The PDK used here is ASAP7 with modified .lib files: the timing, capacitance and power values were changed, while the .lef, .gds and wire RC files are unchanged. All results below are for the modified .lib, and differ from what the original PDK gives.

$ cat src/rtl/loop_act_capture.sv
// Pass-end capture stage: snapshots act1/act2 totals into a 2-entry valid/ready record FIFO.
// Define LOOP_ACT_CHECK_EN to compile in the expected-total comparator and err_cnt.
module loop_act_capture #(
    parameter logic [7:0] EXP_ACT1 = 8'd10,
    parameter logic [7:0] EXP_ACT2 = 8'd100
) (
    input  logic        clk,
    input  logic        rst_n,
    input  logic [1:0]  phase_in,
    input  logic [7:0]  act1_in,
    input  logic [7:0]  act2_in,
    output logic        rec_valid,
    input  logic        rec_ready,
    output logic [7:0]  rec_act1,
    output logic [7:0]  rec_act2,
    output logic [7:0]  rec_pass_id,
    output logic        rec_err,
    output logic [15:0] pass_cnt,
    output logic [7:0]  err_cnt,
    output logic [7:0]  drop_cnt,
    output logic        ovf
);

    logic [1:0] phase_d;
    logic       pe;
    logic       err;
    logic       push;
    logic       pop;
    logic       drop;
    logic [7:0] pid;
    logic       wr_ptr;
    logic       rd_ptr;
    logic [1:0] count;

    logic [7:0] mem_act1 [2];
    logic [7:0] mem_act2 [2];
    logic [7:0] mem_pid  [2];
    logic       mem_err  [2];

    assign pe = (phase_in == 2'd1) && (phase_d != 2'd1);

`ifdef LOOP_ACT_CHECK_EN
    assign err = (act1_in != EXP_ACT1) || (act2_in != EXP_ACT2);
`else
    // Comparator removed; the reduction keeps the expected totals referenced but is constant 0.
    assign err = &{1'b0, EXP_ACT1, EXP_ACT2};
`endif

    // A pop frees a slot in the same cycle, so a full FIFO can still accept a push.
    assign rec_valid = (count != 2'd0);
    assign pop       = rec_valid && rec_ready;
    assign push      = pe && ((count < 2'd2) || pop);
    assign drop      = pe && !push;

    assign rec_act1    = mem_act1[rd_ptr];
    assign rec_act2    = mem_act2[rd_ptr];
    assign rec_pass_id = mem_pid[rd_ptr];
    assign rec_err     = mem_err[rd_ptr];

    always_ff @(posedge clk or negedge rst_n) begin
        if (!rst_n) begin
            phase_d  <= 2'd0;
            pid      <= 8'd0;
            pass_cnt <= 16'd0;
            drop_cnt <= 8'd0;
            ovf      <= 1'b0;
            wr_ptr   <= 1'b0;
            rd_ptr   <= 1'b0;
            count    <= 2'd0;
            for (int i = 0; i < 2; i++) begin
                mem_act1[i] <= 8'd0;
                mem_act2[i] <= 8'd0;
                mem_pid[i]  <= 8'd0;
                mem_err[i]  <= 1'b0;
            end
        end else begin
            phase_d <= phase_in;
            if (pe) begin
                pass_cnt <= pass_cnt + 16'd1;
                pid      <= pid + 8'd1;
            end
            if (push) begin
                mem_act1[wr_ptr] <= act1_in;
                mem_act2[wr_ptr] <= act2_in;
                mem_pid[wr_ptr]  <= pid;
                mem_err[wr_ptr]  <= err;
                wr_ptr           <= ~wr_ptr;
            end
            if (pop) begin
                rd_ptr <= ~rd_ptr;
            end
            if (push && !pop) begin
                count <= count + 2'd1;
            end else if (pop && !push) begin
                count <= count - 2'd1;
            end
            if (drop) begin
                if (drop_cnt != 8'hFF) begin
                    drop_cnt <= drop_cnt + 8'd1;
                end
                ovf <= 1'b1;
            end
        end
    end

`ifdef LOOP_ACT_CHECK_EN
    always_ff @(posedge clk or negedge rst_n) begin
        if (!rst_n) begin
            err_cnt <= 8'd0;
        end else if (pe && err && (err_cnt != 8'hFF)) begin
            err_cnt <= err_cnt + 8'd1;
        end
    end
`else
    assign err_cnt = 8'd0;
`endif

endmodule

$ cat config.mk
export PLATFORM = asap7
export DESIGN_NAME = loop_act_capture
export DESIGN_NICKNAME = d
export VERILOG_FILES = /design/src/rtl/loop_act_capture.sv
export SDC_FILE = /design/constraint.sdc
export NUM_CORES = 1
export LEC_CHECK = 0
export BC_NLDM_LIB_FILES = /design/modified/asap7sc7p5t_AO_RVT_FF_nldm_211120.lib /design/modified/asap7sc7p5t_INVBUF_RVT_FF_nldm_220122.lib /design/modified/asap7sc7p5t_OA_RVT_FF_nldm_211120.lib /design/modified/asap7sc7p5t_SIMPLE_RVT_FF_nldm_211120.lib /design/modified/asap7sc7p5t_SEQ_RVT_FF_nldm_220123.lib
export BUFFER_PORTS_ARGS = -buffer_cell BUFx2_ASAP7_75t_R
export CORE_ASPECT_RATIO = 0.5
export CORE_MARGIN = 0.5
export CORE_UTILIZATION = 30
export CORNER = BC
export CTS_BUF_LIST = BUFx2_ASAP7_75t_R
export DETAILED_ROUTE_END_ITERATION = 8
export MAX_ROUTING_LAYER = M5
export PLACE_DENSITY = 0.53
export SLEW_MARGIN = 10
export SYNTH_ARGS = -nofsm -noshare
export SYNTH_HDL_FRONTEND = slang
export SYNTH_SLANG_ARGS = --single-unit
$ cat constraint.sdc
# times in ps, capacitances in fF
create_clock -name clk -period 340 [get_ports clk]
set_input_delay 0 -clock clk [delete_from_list [all_inputs] [get_ports clk]]
set_output_delay 0 -clock clk [all_outputs]
set_load 10 [all_outputs]
$ cat asap7_excerpts/config.mk
# Some lines of asap7/config.mk
# The design's config.mk overrides what is set with ?=.
export DONT_USE_CELLS          = *x1p*_ASAP7* *xp*_ASAP7*
export DONT_USE_CELLS          += SDF* ICG*
export PLACE_DENSITY ?= 0.60
export MIN_ROUTING_LAYER       ?= M2
export MIN_CLK_ROUTING_LAYER   ?= M4
export MAX_ROUTING_LAYER       ?= M7
$ cat asap7_excerpts/tech.lef
# Some lines of asap7/lef/asap7_tech_1x_201209.lef
LAYER M2
  TYPE ROUTING ;
  DIRECTION HORIZONTAL ;
  WIDTH 0.018 ;
  PITCH 0.045 0.036 ;
END M2
LAYER M3
  TYPE ROUTING ;
  DIRECTION VERTICAL ;
  PITCH 0.036 ;
  WIDTH 0.018 ;
END M3
LAYER M4
  TYPE ROUTING ;
  DIRECTION HORIZONTAL ;
  PITCH 0.048 ;
  WIDTH 0.024 ;
END M4
LAYER M5
  TYPE ROUTING ;
  DIRECTION VERTICAL ;
  PITCH 0.048 ;
  WIDTH 0.024 ;
END M5
LAYER M6
  TYPE ROUTING ;
  DIRECTION HORIZONTAL ;
  PITCH 0.064 ;
  WIDTH 0.032 ;
END M6
LAYER M7
  TYPE ROUTING ;
  DIRECTION VERTICAL ;
  PITCH 0.064 ;
  WIDTH 0.032 ;
  TYPE ROUTING ;
  DIRECTION VERTICAL ;
END M7
# Some lines of asap7/lef/asap7sc7p5t_28_R_1x_220121a.lef
SITE asap7sc7p5t
  CLASS CORE ;
  SIZE 0.054 BY 0.270 ;
END asap7sc7p5t
$ cat asap7_excerpts/setRC.tcl
# Some lines of asap7/setRC.tcl
# kohm/um and fF/um, for estimates until the routed wires are extracted.
set_layer_rc -layer M2 -resistance 4.62311E-02 -capacitance 1.84542E-01
set_layer_rc -layer M3 -resistance 3.63251E-02 -capacitance 1.53955E-01
set_layer_rc -layer M4 -resistance 2.03083E-02 -capacitance 1.89434E-01
set_layer_rc -layer M5 -resistance 1.93005E-02 -capacitance 1.71593E-01
set_layer_rc -layer M6 -resistance 1.18619E-02 -capacitance 1.76146E-01
set_layer_rc -layer M7 -resistance 1.25311E-02 -capacitance 1.47030E-01
set_wire_rc -signal -resistance 3.23151E-02 -capacitance 1.73323E-01
set_wire_rc -clock -resistance 5.13971E-02 -capacitance 1.44549E-01
$ cat asap7_excerpts/modified/cells.lib
/* Modified .lib (not the original ASAP7 values) */
/* Excerpt of the modified library that the flow read. It holds, for a selection of cell families,
   the type with the most total area after synthesis of run 1. It also covers part of the worst
   setup path after layout of run 1. Some of that path's arcs have their delay table, with only the
   index points near the path's slews and loads. Where several tables fit an arc's edges, the
   slowest sets its delay; tables that set no delay on this path are left out. Further tables are
   examples, with their first few index points only. Units and nominal conditions, the same in each
   file, are given once. Other cells, attributes and tables are omitted. */
/* /design/modified/asap7sc7p5t_AO_RVT_FF_nldm_211120.lib (modified) */
library (asap7sc7p5t_AO_RVT_FF_nldm_211120) {
  delay_model : table_lookup;
  capacitive_load_unit (1,ff);
  leakage_power_unit : "1pW";
  time_unit : "1ps";
  voltage_unit : "1V";
  input_threshold_pct_fall : 50;
  input_threshold_pct_rise : 50;
  nom_voltage : 0.77;
  output_threshold_pct_fall : 50;
  output_threshold_pct_rise : 50;
  slew_lower_threshold_pct_fall : 10;
  slew_lower_threshold_pct_rise : 10;
  slew_upper_threshold_pct_fall : 90;
  slew_upper_threshold_pct_rise : 90;
  lu_table_template (delay_template_7x7_x1) {
    variable_1 : input_net_transition;
    variable_2 : total_output_net_capacitance;
  }
  power_lut_template (power_template_7x7_x1) {
    variable_1 : input_transition_time;
    variable_2 : total_output_net_capacitance;
  }
  cell (AO21x1_ASAP7_75t_R) {
    area : 0.08748;
    leakage_power () {
      value : 72.1733;
    }
    pin (Y) {
      direction : output;
      function : "(A1 * A2) + (B)";
      timing () {
        related_pin : "A1";
        timing_sense : positive_unate;
        timing_type : combinational;
        cell_rise (delay_template_7x7_x1) {
          index_1 ("5, 10, 20");
          index_2 ("0.72, 1.44");
          values ( \
            "20.9194, 24.7785", \
            "22.4089, 26.2744", \
            "24.8751, 28.8113" \
          );
        }
      }
      internal_power () {
        related_pin : "B";
        when : "(!A1 * !A2)";
        rise_power (power_template_7x7_x1) {
          index_1 ("5, 10");
          index_2 ("0.72, 1.44, 2.88");
          values ( \
            "0.193073, 0.202156, 0.210033", \
            "0.183802, 0.191276, 0.199429" \
          );
        }
      }
    }
    pin (A1) {
      direction : input;
      capacitance : 0.669609;
    }
    pin (A2) {
      direction : input;
      capacitance : 0.684907;
    }
    pin (B) {
      direction : input;
      capacitance : 0.68522;
    }
  }
}
/* /design/modified/asap7sc7p5t_INVBUF_RVT_FF_nldm_220122.lib (modified) */
library (asap7sc7p5t_INVBUF_RVT_FF_nldm_211120) {
  lu_table_template (delay_template_7x7_x1) {
    variable_1 : input_net_transition;
    variable_2 : total_output_net_capacitance;
  }
  cell (BUFx10_ASAP7_75t_R) {
    area : 0.20412;
    pin (Y) {
      direction : output;
      function : "A";
      timing () {
        related_pin : "A";
        timing_sense : positive_unate;
        timing_type : combinational;
        cell_fall (delay_template_7x7_x1) {
          index_1 ("20, 40");
          index_2 ("23.04, 46.08");
          values ( \
            "44.122, 54.4526", \
            "53.8272, 64.2672" \
          );
        }
      }
    }
    pin (A) {
      direction : input;
      capacitance : 1.1618;
    }
  }
  cell (BUFx2_ASAP7_75t_R) {
    area : 0.0729;
    leakage_power () {
      value : 122.64;
    }
    pin (Y) {
      direction : output;
      function : "A";
      timing () {
        related_pin : "A";
        timing_sense : positive_unate;
        timing_type : combinational;
        cell_rise (delay_template_7x7_x1) {
          index_1 ("5, 10, 20, 40");
          index_2 ("2.88, 5.76, 11.52, 23.04");
          values ( \
            "25.142, 31.9499, 44.8315, 70.1546", \
            "27.692, 34.5039, 47.3832, 72.6994", \
            "32.2043, 38.999, 51.8765, 77.2106", \
            "38.4854, 45.3026, 58.3029, 83.6481" \
          );
        }
      }
    }
    pin (A) {
      direction : input;
      capacitance : 0.502027;
    }
  }
  cell (INVx1_ASAP7_75t_R) {
    area : 0.04374;
    leakage_power () {
      value : 29.6807;
    }
    pin (Y) {
      direction : output;
      function : "!A";
      timing () {
        related_pin : "A";
        timing_sense : negative_unate;
        timing_type : combinational;
        cell_rise (delay_template_7x7_x1) {
          index_1 ("5, 10");
          index_2 ("0.72, 1.44, 2.88");
          values ( \
            "5.45694, 7.53187, 11.5949", \
            "7.00985, 9.29875, 13.3435" \
          );
        }
      }
    }
    pin (A) {
      direction : input;
      capacitance : 0.64953;
    }
  }
}
/* /design/modified/asap7sc7p5t_OA_RVT_FF_nldm_211120.lib (modified) */
library (asap7sc7p5t_OA_RVT_FF_nldm_211120) {
  lu_table_template (delay_template_7x7_x1) {
    variable_1 : input_net_transition;
    variable_2 : total_output_net_capacitance;
  }
  cell (OA21x2_ASAP7_75t_R) {
    area : 0.10206;
    leakage_power () {
      value : 143.256;
    }
    pin (Y) {
      direction : output;
      function : "(A1 * B) + (A2 * B)";
      timing () {
        related_pin : "B";
        timing_sense : positive_unate;
        timing_type : combinational;
        when : "(A1 * !A2)";
        cell_rise (delay_template_7x7_x1) {
          index_1 ("10, 20, 40");
          index_2 ("1.44, 2.88");
          values ( \
            "26.3936, 30.3195", \
            "29.1547, 33.075", \
            "33.438, 37.4607" \
          );
        }
      }
    }
    pin (A1) {
      direction : input;
      capacitance : 0.537971;
    }
    pin (A2) {
      direction : input;
      capacitance : 0.564186;
    }
    pin (B) {
      direction : input;
      capacitance : 0.553599;
    }
  }
}
/* /design/modified/asap7sc7p5t_SIMPLE_RVT_FF_nldm_211120.lib (modified) */
library (asap7sc7p5t_SIMPLE_RVT_FF_nldm_250407) {
  lu_table_template (delay_template_7x7) {
    variable_1 : input_net_transition;
    variable_2 : total_output_net_capacitance;
  }
  power_lut_template (power_template_7x7) {
    variable_1 : input_transition_time;
    variable_2 : total_output_net_capacitance;
  }
  cell (AND4x1_ASAP7_75t_R) {
    area : 0.10206;
    cell_leakage_power : 77.2782;
    leakage_power () {
      value : 77.2782;
    }
    pin (Y) {
      direction : output;
      function : "(A * B * C * D)";
      timing () {
        related_pin : "A";
        timing_sense : positive_unate;
        timing_type : combinational;
        cell_rise (delay_template_7x7) {
          index_1 ("5, 10, 20");
          index_2 ("0.72, 1.44, 2.88");
          values ( \
            "33.1197, 38.1401, 46.5676", \
            "35.1339, 40.1521, 48.5585", \
            "39.6426, 44.638, 53.019" \
          );
        }
      }
      internal_power () {
        related_pin : "D";
        rise_power (power_template_7x7) {
          index_1 ("5, 10");
          index_2 ("0.72, 1.44");
          values ( \
            "0.394225, 0.401693", \
            "0.384093, 0.391417" \
          );
        }
      }
    }
    pin (A) {
      direction : input;
      capacitance : 0.618135;
    }
    pin (B) {
      direction : input;
      capacitance : 0.577027;
    }
    pin (C) {
      direction : input;
      capacitance : 0.575384;
    }
    pin (D) {
      direction : input;
      capacitance : 0.592253;
    }
  }
  cell (NAND2x1_ASAP7_75t_R) {
    area : 0.08748;
    cell_leakage_power : 64.9903;
    leakage_power () {
      value : 64.9903;
    }
    pin (Y) {
      direction : output;
      function : "(!A) + (!B)";
      timing () {
        related_pin : "A";
        timing_sense : negative_unate;
        timing_type : combinational;
        cell_rise (delay_template_7x7) {
          index_1 ("40, 80, 160");
          index_2 ("0.72, 1.44");
          values ( \
            "18.6365, 22.117", \
            "25.5686, 30.1339", \
            "36.0757, 42.1346" \
          );
        }
      }
    }
    pin (A) {
      direction : input;
      capacitance : 0.981872;
    }
    pin (B) {
      direction : input;
      capacitance : 0.9833;
    }
  }
  cell (NOR2x1_ASAP7_75t_R) {
    area : 0.08748;
    cell_leakage_power : 46.7904;
    leakage_power () {
      value : 46.7904;
    }
    pin (Y) {
      direction : output;
      function : "(!A * !B)";
      timing () {
        related_pin : "A";
        timing_sense : negative_unate;
        timing_type : combinational;
        cell_rise (delay_template_7x7) {
          index_1 ("5, 10, 20");
          index_2 ("0.72, 1.44, 2.88");
          values ( \
            "9.95342, 12.7246, 18.1447", \
            "11.7413, 14.6009, 20.0481", \
            "14.0446, 17.4541, 23.5068" \
          );
        }
      }
    }
    pin (A) {
      direction : input;
      capacitance : 1.02407;
    }
    pin (B) {
      direction : input;
      capacitance : 1.03794;
    }
  }
  cell (OR4x1_ASAP7_75t_R) {
    area : 0.10206;
    cell_leakage_power : 77.8507;
    leakage_power () {
      value : 77.8507;
    }
    pin (Y) {
      direction : output;
      function : "(A) + (B) + (C) + (D)";
      timing () {
        related_pin : "A";
        timing_sense : positive_unate;
        timing_type : combinational;
        cell_rise (delay_template_7x7) {
          index_1 ("5, 10");
          index_2 ("0.72, 1.44, 2.88");
          values ( \
            "11.4788, 13.8488, 18.2937", \
            "13.1189, 15.4918, 19.9497" \
          );
        }
      }
    }
    pin (A) {
      direction : input;
      capacitance : 0.768608;
    }
    pin (B) {
      direction : input;
      capacitance : 0.717965;
    }
    pin (C) {
      direction : input;
      capacitance : 0.716431;
    }
    pin (D) {
      direction : input;
      capacitance : 0.737618;
    }
  }
  cell (TIEHIx1_ASAP7_75t_R) {
    area : 0.04374;
    cell_leakage_power : 1.16754;
    leakage_power () {
      value : 1.16754;
    }
    pin (H) {
      direction : output;
      function : "1";
    }
  }
  cell (XNOR2x2_ASAP7_75t_R) {
    area : 0.16038;
    cell_leakage_power : 126.579;
    leakage_power () {
      value : 126.579;
    }
    pin (Y) {
      direction : output;
      function : "(A * B) + (!A * !B)";
      timing () {
        related_pin : "A";
        timing_sense : non_unate;
        timing_type : combinational;
        cell_rise (delay_template_7x7) {
          index_1 ("5, 10");
          index_2 ("1.44, 2.88, 5.76");
          values ( \
            "26.1265, 28.9834, 34.1126", \
            "27.5823, 30.446, 35.5701" \
          );
        }
      }
    }
    pin (A) {
      direction : input;
      capacitance : 1.12553;
    }
    pin (B) {
      direction : input;
      capacitance : 1.05491;
    }
  }
}
/* /design/modified/asap7sc7p5t_SEQ_RVT_FF_nldm_220123.lib (modified) */
library (asap7sc7p5t_SEQ_RVT_FF_nldm_220123) {
  lu_table_template (delay_template_7x7) {
    variable_1 : input_net_transition;
    variable_2 : total_output_net_capacitance;
  }
  power_lut_template (passive_power_template_7x1) {
    variable_1 : input_transition_time;
  }
  cell (DFFASRHQNx1_ASAP7_75t_R) {
    area : 0.37908;
    leakage_power () {
      value : 171.604;
    }
    pin (QN) {
      direction : output;
      function : "IQN";
      timing () {
        related_pin : "CLK";
        timing_sense : non_unate;
        timing_type : rising_edge;
        cell_fall (delay_template_7x7) {
          index_1 ("40, 80");
          index_2 ("2.88, 5.76");
          values ( \
            "51.3701, 60.3341", \
            "56.4961, 65.456" \
          );
        }
      }
    }
    pin (CLK) {
      direction : input;
      capacitance : 0.558499;
      internal_power () {
        when : "(!D * !RESETN * !SETN * !QN)";
        rise_power (passive_power_template_7x1) {
          index_1 ("5, 10");
          values ( \
            "0.38802, 0.382406" \
          );
        }
      }
    }
    pin (D) {
      direction : input;
      capacitance : 0.692006;
    }
    pin (RESETN) {
      direction : input;
      capacitance : 0.891229;
    }
    pin (SETN) {
      direction : input;
      capacitance : 1.29255;
    }
    ff (IQN,IQNN) {
      clear : "!SETN";
      clocked_on : "CLK";
      next_state : "!D";
      preset : "!RESETN";
    }
  }
}
The following results are with the modified .lib, not the original.
* The excerpt's cells in the synthesized netlist of run 1
Instances and area:
- DFFASRHQNx1 | count 89, area 33.738 sq um
- AND4x1 | count 49, area 5.001 sq um
- AO21x1 | count 39, area 3.412 sq um
- INVx1 | count 75, area 3.280 sq um
- XNOR2x2 | count 18, area 2.887 sq um
- OA21x2 | count 28, area 2.858 sq um
- BUFx2 | count 36, area 2.624 sq um
- NAND2x1 | count 26, area 2.274 sq um
- OR4x1 | count 13, area 1.327 sq um
- NOR2x1 | count 2, area 0.175 sq um
- TIEHIx1 | count 1, area 0.044 sq um
- other types (17) | count 77, area 8.354 sq um
- total | count 453, area 65.974 sq um

* Worst setup path after layout of run 1, arc by arc
Loads are pin plus wire capacitance. Wire resistance can move a delay away from a plain table lookup.
Start of the path: path type reg-to-output, clock arrival at the launching flip-flop 92.8 ps
Arc by arc:
- DFFASRHQNx1 | timing arc CLK->QN, transitions rise->fall, wire delay to the input 0.0 ps, input transition 66.5 ps, output load 4.06 fF, cell delay 58.2 ps, arrival at the output 151.1 ps
- BUFx10 | timing arc A->Y, transitions fall->fall, wire delay to the input 0.6 ps, input transition 31.8 ps, output load 37.99 fF, cell delay 53.4 ps, arrival at the output 205.0 ps
- NAND2x1 | timing arc A->Y, transitions fall->rise, wire delay to the input 6.8 ps, input transition 52.3 ps, output load 0.62 fF, cell delay 20.2 ps, arrival at the output 232.0 ps
- OA21x2 | timing arc B->Y, transitions rise->rise, wire delay to the input 0.0 ps, input transition 20.4 ps, output load 0.74 fF, cell delay 27.3 ps, arrival at the output 259.4 ps
- BUFx2 | timing arc A->Y, transitions rise->rise, wire delay to the input 0.1 ps, input transition 12.1 ps, output load 10.14 fF, cell delay 44.8 ps, arrival at the output 304.2 ps
At the end point: data arrival time 305.1 ps, required time 340.0 ps, path slack 34.9 ps

The following results are with the modified .lib, not the original.
==> metrics, run 1 <==
clk slew on worst S/H paths=around 67 ps; Critical Path AT=305 ps; overall power=~0.0023 W; Placer Congestion=roughly 0.56; # fillers=approximately 1,100; DR WL M4=between 100 and 150 um; worst path buffer plus inverter count=2; layout cell share with drive strength beyond 1=0.361; drt pass-1 iters=3; CP max-delay cell=DFFASRHQNx1; WL/cell=1.81 um; IO buf count=71; vias=~4,900; combinational share of power=0.535; status=completed; Pleak=43.2 nW; f_max=3280 MHz; post-DP HPWL=around 870 um; die width=22.0 um; Mapped Cells=roughly 450; H-tree depth=3; Via density=roughly 6.4; post-synth cell types=28; Max-slew headroom=0.419; drt first-iter violations=roughly 80; Tcrit/Tclk final=0.897; Synth Warn #=1; GR Overflow Total=0; # IOs=80; M2 wire length=615 um; vias in the first global route=around 4,700; clock root buffer=BUFx2; RSZ-0062 raised after global routing=false; # DRC=0; Final Hold Fails=0; hold_ws=~4.5 ps; max layer used=M5; Critical Path, Cell by Cell=BUFx10 > NAND2x1 > OA21x2 > BUFx2; Sink Count=just under 90; number of synthesized register bits=roughly 90; Starting Density=0.308; antenna-violating nets left=0; CTS tree=built; area delta synth->final=26.9%; GR Util All Layers=0.0898; Clock Power Share=0.107; Max VDD drop=6860 uV; cell accounting for the most synthesized area=DFFASRHQNx1; delay-heaviest family, CP=buffers and inverters; Final Net Count=about 710; TritonCTS Buffers=9; Die Footprint=252 sq um; later-pin clock latency in the skew report=93 ps; Tmin final=approximately 310 ps; M3 WL=~640 um; drt total wl=1.39 mm; pwr/cell area=27,500 mW/mm^2; Layout Cells excl Fill=765; Final Slew Violations=0; min-delay worst type=input port to asynchronous set/reset pin; Core Area=approximately 210 sq um; Diodes inserted=0; sw power=about 0.0010 W; CP required=340 ps; FP Rows=38; critical setup path kind=flip-flop to primary output; die height=approximately 11 um; Worst Skew=around 11 ps; worst-path maximum fanout=between 40 and 50; TNS Setup=0 ps; Setup violations, final=0; actual slew at the worst max-slew pin=about 190 ps; internal cell power=around 0.0013 W; Crit. End Element=primary output; CP startpoint kind=flip-flop; Yosys top cell area share=0.511; Syn Std Cell Area=approximately 66 sq um; largest net degree at the start of global routing=between 50 and 60; register area share after synthesis=0.511; CTS Buffer Depth=2; Max Cap Violations=0; total placed cells including tap cells=665; global-route wire length before repair=about 2.2 mm; Switching Fraction=0.440; CP peak stage delay=just under 60 ps; share of total power in sequential cells=0.358; Area contributors post-synth=DFFASRHQNx1 (51%), AND4x1 (7.6%), AO21x1 (5.2%); Synth Area per Inst=between 0.1 and 0.15 sq um
==> worst register-to-register path, stage delays in order (launching register included) <==
cell and delay, ps:
DFFASRHQNx1 46, INVx1 11, AOI211x1 27, BUFx3 87, AND4x1 68, BUFx2 26, AO21x1 21
==> worst paths after layout <==
kind,start,end,slack (ps),cells after the start
hold reg to reg,mem_pid[4],mem_pid[4],44,1
max in group asynchronous,rst_n,mem_pid[1],251,5
min in group clk,phase_in[0],phase_d[0],15,6
setup reg to reg,phase_d[0],mem_act2[12],35,6
setup / recovery,rd_ptr,rec_pass_id[2],35,4
hold / removal,rst_n,mem_pid[12],5,5
==> layout by cell type, fill, tap and decap left out, drive strengths merged, types with 2 or more instances in the layout <==
master	count
AOI21	20
OR5	6
NOR2	2
DFFASRHQN	89
AND4	49
CKINVDC	2
INV	80
OR4	13
XOR2	6
OR2	5
TIEHI	89
OAI21	2
NAND2	26
OA21	28
TIELO	8
AND2	8
AO21	39
OR3	16
AND3	4
BUF	174
XNOR2	18
==> kinds of logic (layout without fill, tap and decap cells) <==
family                 after synthesis  count (layout)  share of synthesized area
flip-flops                          89              89                      0.511
AND/OR/NAND/NOR                    131             131                      0.192
other                                2              97                    0.00133
AO/OA/AOI/OAI                       92              92                      0.142
buffers and inverters              115             256                     0.0952
XOR/XNOR                            24              24                     0.0583
==> power by group through the flow <==
stage                     logic (W)  clock network (W)  registers (W)
final                       0.00123           0.000247       0.000823
after global routing        0.00127           0.000268       0.000836
after CTS                   0.00122           0.000255       0.000830
after detailed placement    0.00120                  0       0.000837
after global placement      0.00119                  0       0.000837
after floorplan             0.00103                  0       0.000808
==> layout make-up <==
type | instances | area [sq um] | area share
flip-flops and latches | 89 | 33.7 | 0.403
multi-input cells | 247 | 25.9 | 0.309
repair buffers | 165 | 12.6 | 0.150
tie cells | 97 | 4.24 | 0.0507
inverters | 75 | 3.28 | 0.0392
well taps | 76 | 2.22 | 0.0265
clock inverters | 7 | 1.12 | 0.0134
clock buffers | 9 | 0.656 | 0.00784
==> state kept, by name, indices dropped and copies added (netlist names) <==
register  count
ovf           1
wr_ptr        1
count         2
pid           8
mem_err       2
mem_act2     16
rd_ptr        1
pass_cnt     16
drop_cnt      8
mem_act1     16
phase_d       2
mem_pid      16
==> repair_timing <==
| item | 4_1_cts | 5_1_grt |
|---|---|---|
| hold buffers | 78 | 2 |
| setup buffers | 0 | 4 |
| gates resized for setup | 0 | 1 |
| endpoints found under the hold margin | 69 | 3 |
| endpoints found under the setup margin | 0 | 21 |
==> per-layer routing <==
layer	vias to the layer above	track usage
M7	-	-
M1	1871	-
M4	54	0.0274
M5	0	0.0149
M3	221	0.128
M6	0	-
M2	2713	0.170
==> Yosys cell counts (all sizes together) <==
library cell / count
AND2: 8
AND3: 4
AND4: 49
AND5: 1
AO21: 39
AO211: 1
AOI21: 20
AOI211: 1
BUF: 40
DFFASRHQN: 89
INV: 75
NAND2: 26
NOR2: 2
NOR3: 1
OA21: 28
OA211: 1
OAI21: 2
OR2: 5
OR3: 16
OR4: 13
OR5: 6
TIEHI: 1
TIELO: 1
XNOR2: 18
XOR2: 6
==> through the flow <==
step / util / cell area [sq um] / worst slack, ps
after detailed placement: 0.353 / 75.7 / 70.1
after floorplan: - / 70.1 / 101
final: 0.390 / 83.7 / 34.9
after global routing: 0.390 / 83.7 / 14.5
after global placement: 0.353 / 75.7 / 74.8
after CTS: 0.388 / 83.2 / 0.766
(Power assumes the default switching activity.)
==> run 2, diff against run 1 <==
==> constraint.sdc (replaced) <==
# times in ps, capacitances in fF
create_clock -name clk -period 340 [get_ports clk]
set_input_delay 17 -clock clk [delete_from_list [all_inputs] [get_ports clk]]
set_output_delay 17 -clock clk [all_outputs]
set_load 10 [all_outputs]
The following results are with the modified .lib, not the original.
==> metrics, run 2 (synthesis gave the netlist of run 1 again) <==
status=completed; post-cts sizing count=0; vias in the first global route=around 4,500; antenna-violating nets left=0; # IOs=80; Max-slew headroom=0.319; TritonCTS Buffers=9; reg2reg start=phase_d[0]; Diodes inserted=0; R2R Path End=mem_pid[6]; Setup violations, final=0; die width=between 20 and 25 um; Worst Skew=between 10 and 15 ps; commonest non-fill, non-tap cells in the layout=BUFx2 (125), DFFASRHQNx1 (89), TIEHIx1 (89), INVx1 (75), AND4x1 (49); FP Rows=38; Via density=between 6 and 7; global-route wire length before repair=approximately 2.1 mm; drt total wl=between 1 and 1.5 mm; CTS Buffer Depth=2; Tcrit/Tclk final=0.892; Sink Count=89; Layout Cells excl Fill=~730; Pleak=slightly above 40 nW; # DRC=0; H-tree depth=3; Critical Path AT=roughly 290 ps; Final Slew Violations=0; Core Area=between 200 and 250 sq um; overall power=between 0.002 and 0.0025 W; GR Util All Layers=0.0858; Starting Density=0.308; CTS tree=built; drt first-iter violations=82; GR M2 Demand/Resource=0.157; pwr/cell area=approximately 28,000 mW/mm^2; vias=between 4,000 and 5,000; drt pass-1 iters=2; critical setup path kind=flip-flop to primary output; Tmin final=just over 300 ps; layout cell share with drive strength beyond 1=0.328; M3 Use GR=0.124; clock root buffer=BUFx2; actual slew at the worst max-slew pin=between 200 and 250 ps; Final Hold Fails=0; worst-path maximum fanout=9; Max VDD drop=between 8000 and 9000 uV; worst setup path start=rd_ptr; hold_ws=roughly 12 ps; f_max=roughly 3300 MHz; post-DP HPWL=879 um; commonest non-fill, non-tap cell in the layout=BUFx2; later-pin clock latency in the skew report=approximately 93 ps; area delta synth->final=23.0%; worst r2r path cells=5; clk slew on worst S/H paths=roughly 63 ps; WL/cell=about 1.8 um; M4 usage=0.0241; Crit. End Element=primary output; largest net degree at the start of global routing=54; TNS Setup=0 ps; Die Footprint=between 200 and 300 sq um; CP startpoint kind=flip-flop; Reg2Reg Setup Slack=between 70 and 80 ps; Placer Congestion=between 0.5 and 0.6; Finished Core Util=0.379; Max Cap Violations=0; crit path capture=rec_pass_id[0]; Final Net Count=~670; total placed cells including tap cells=between 600 and 700; CP required=between 300 and 400 ps; die height=11.5 um; Most Crowded Layer GR=M2; IO buf count=71; RSZ-0062 raised after global routing=false; GR Overflow Total=0; min-delay worst type=input port to flip-flop
## run 2: cell types whose count changed in the layout (fill, tap and decap cells not counted), sizes merged
cell  change
BUF      -34
## run 2: worst min path at each step
stage | to | from | slack, ps | cells past startpoint
finish | phase_d[0] | phase_in[0] | 12 | 5
floorplan | count[0] | rst_n | 1 | 0
detailed placement | phase_d[0] | phase_in[0] | 28 | 1
global route | mem_act2[6] | act2_in[6] | 2 | 5
CTS | rd_ptr | rec_ready | 3 | 4
global placement | phase_d[0] | phase_in[0] | 28 | 1
## run 2: routing by layer
layer	share of wire	wire [um]	up-vias
M7	0	0	-
M2	0.43	575	2617
M6	0	0	0
M4	0.070	92	56
M3	0.46	614	211
M1	-	-	1803
M5	0.030	40	0
## run 2: report_power, final
group	internal, W	switching (W)
Combinational	0.000501	0.000711
Sequential	0.000694	0.000130
Clock	0.0000774	0.000166
## run 2: stage by stage
stage	setup WS [ps]	instance area [sq um]
6_report	36.6	81.2
4_1_cts	31.7	81.1
3_5_place_dp	87.8	75.9
2_1_floorplan	101	70.1
5_1_grt	19.4	81.2
3_3_place_gp	86.9	75.9
## run 2: repair_timing
action	4_1_cts	5_1_grt
hold endpoints to repair	74	1
setup endpoints to repair	17	0
setup buffers	2	0
hold buffers	45	1
## run 2: final cells by class
| class | count | area (sq um) |
|---|---|---|
| clock buffers | 9 | 0.656 |
| tie cells | 97 | 4.24 |
| inverters | 75 | 3.28 |
| well taps | 76 | 2.22 |
| clock inverters | 7 | 1.12 |
| multi-input cells | 247 | 25.9 |
| fillers | 1107 | 133 |
| flip-flops and latches | 89 | 33.7 |
| repair buffers | 131 | 10.1 |
## run 2: critical path, cell delays in order, from the launching register on
cell and delay (ps):
DFFASRHQNx1 59, BUFx3 44, NAND2x1 16, OA21x2 28
BUFx2 46
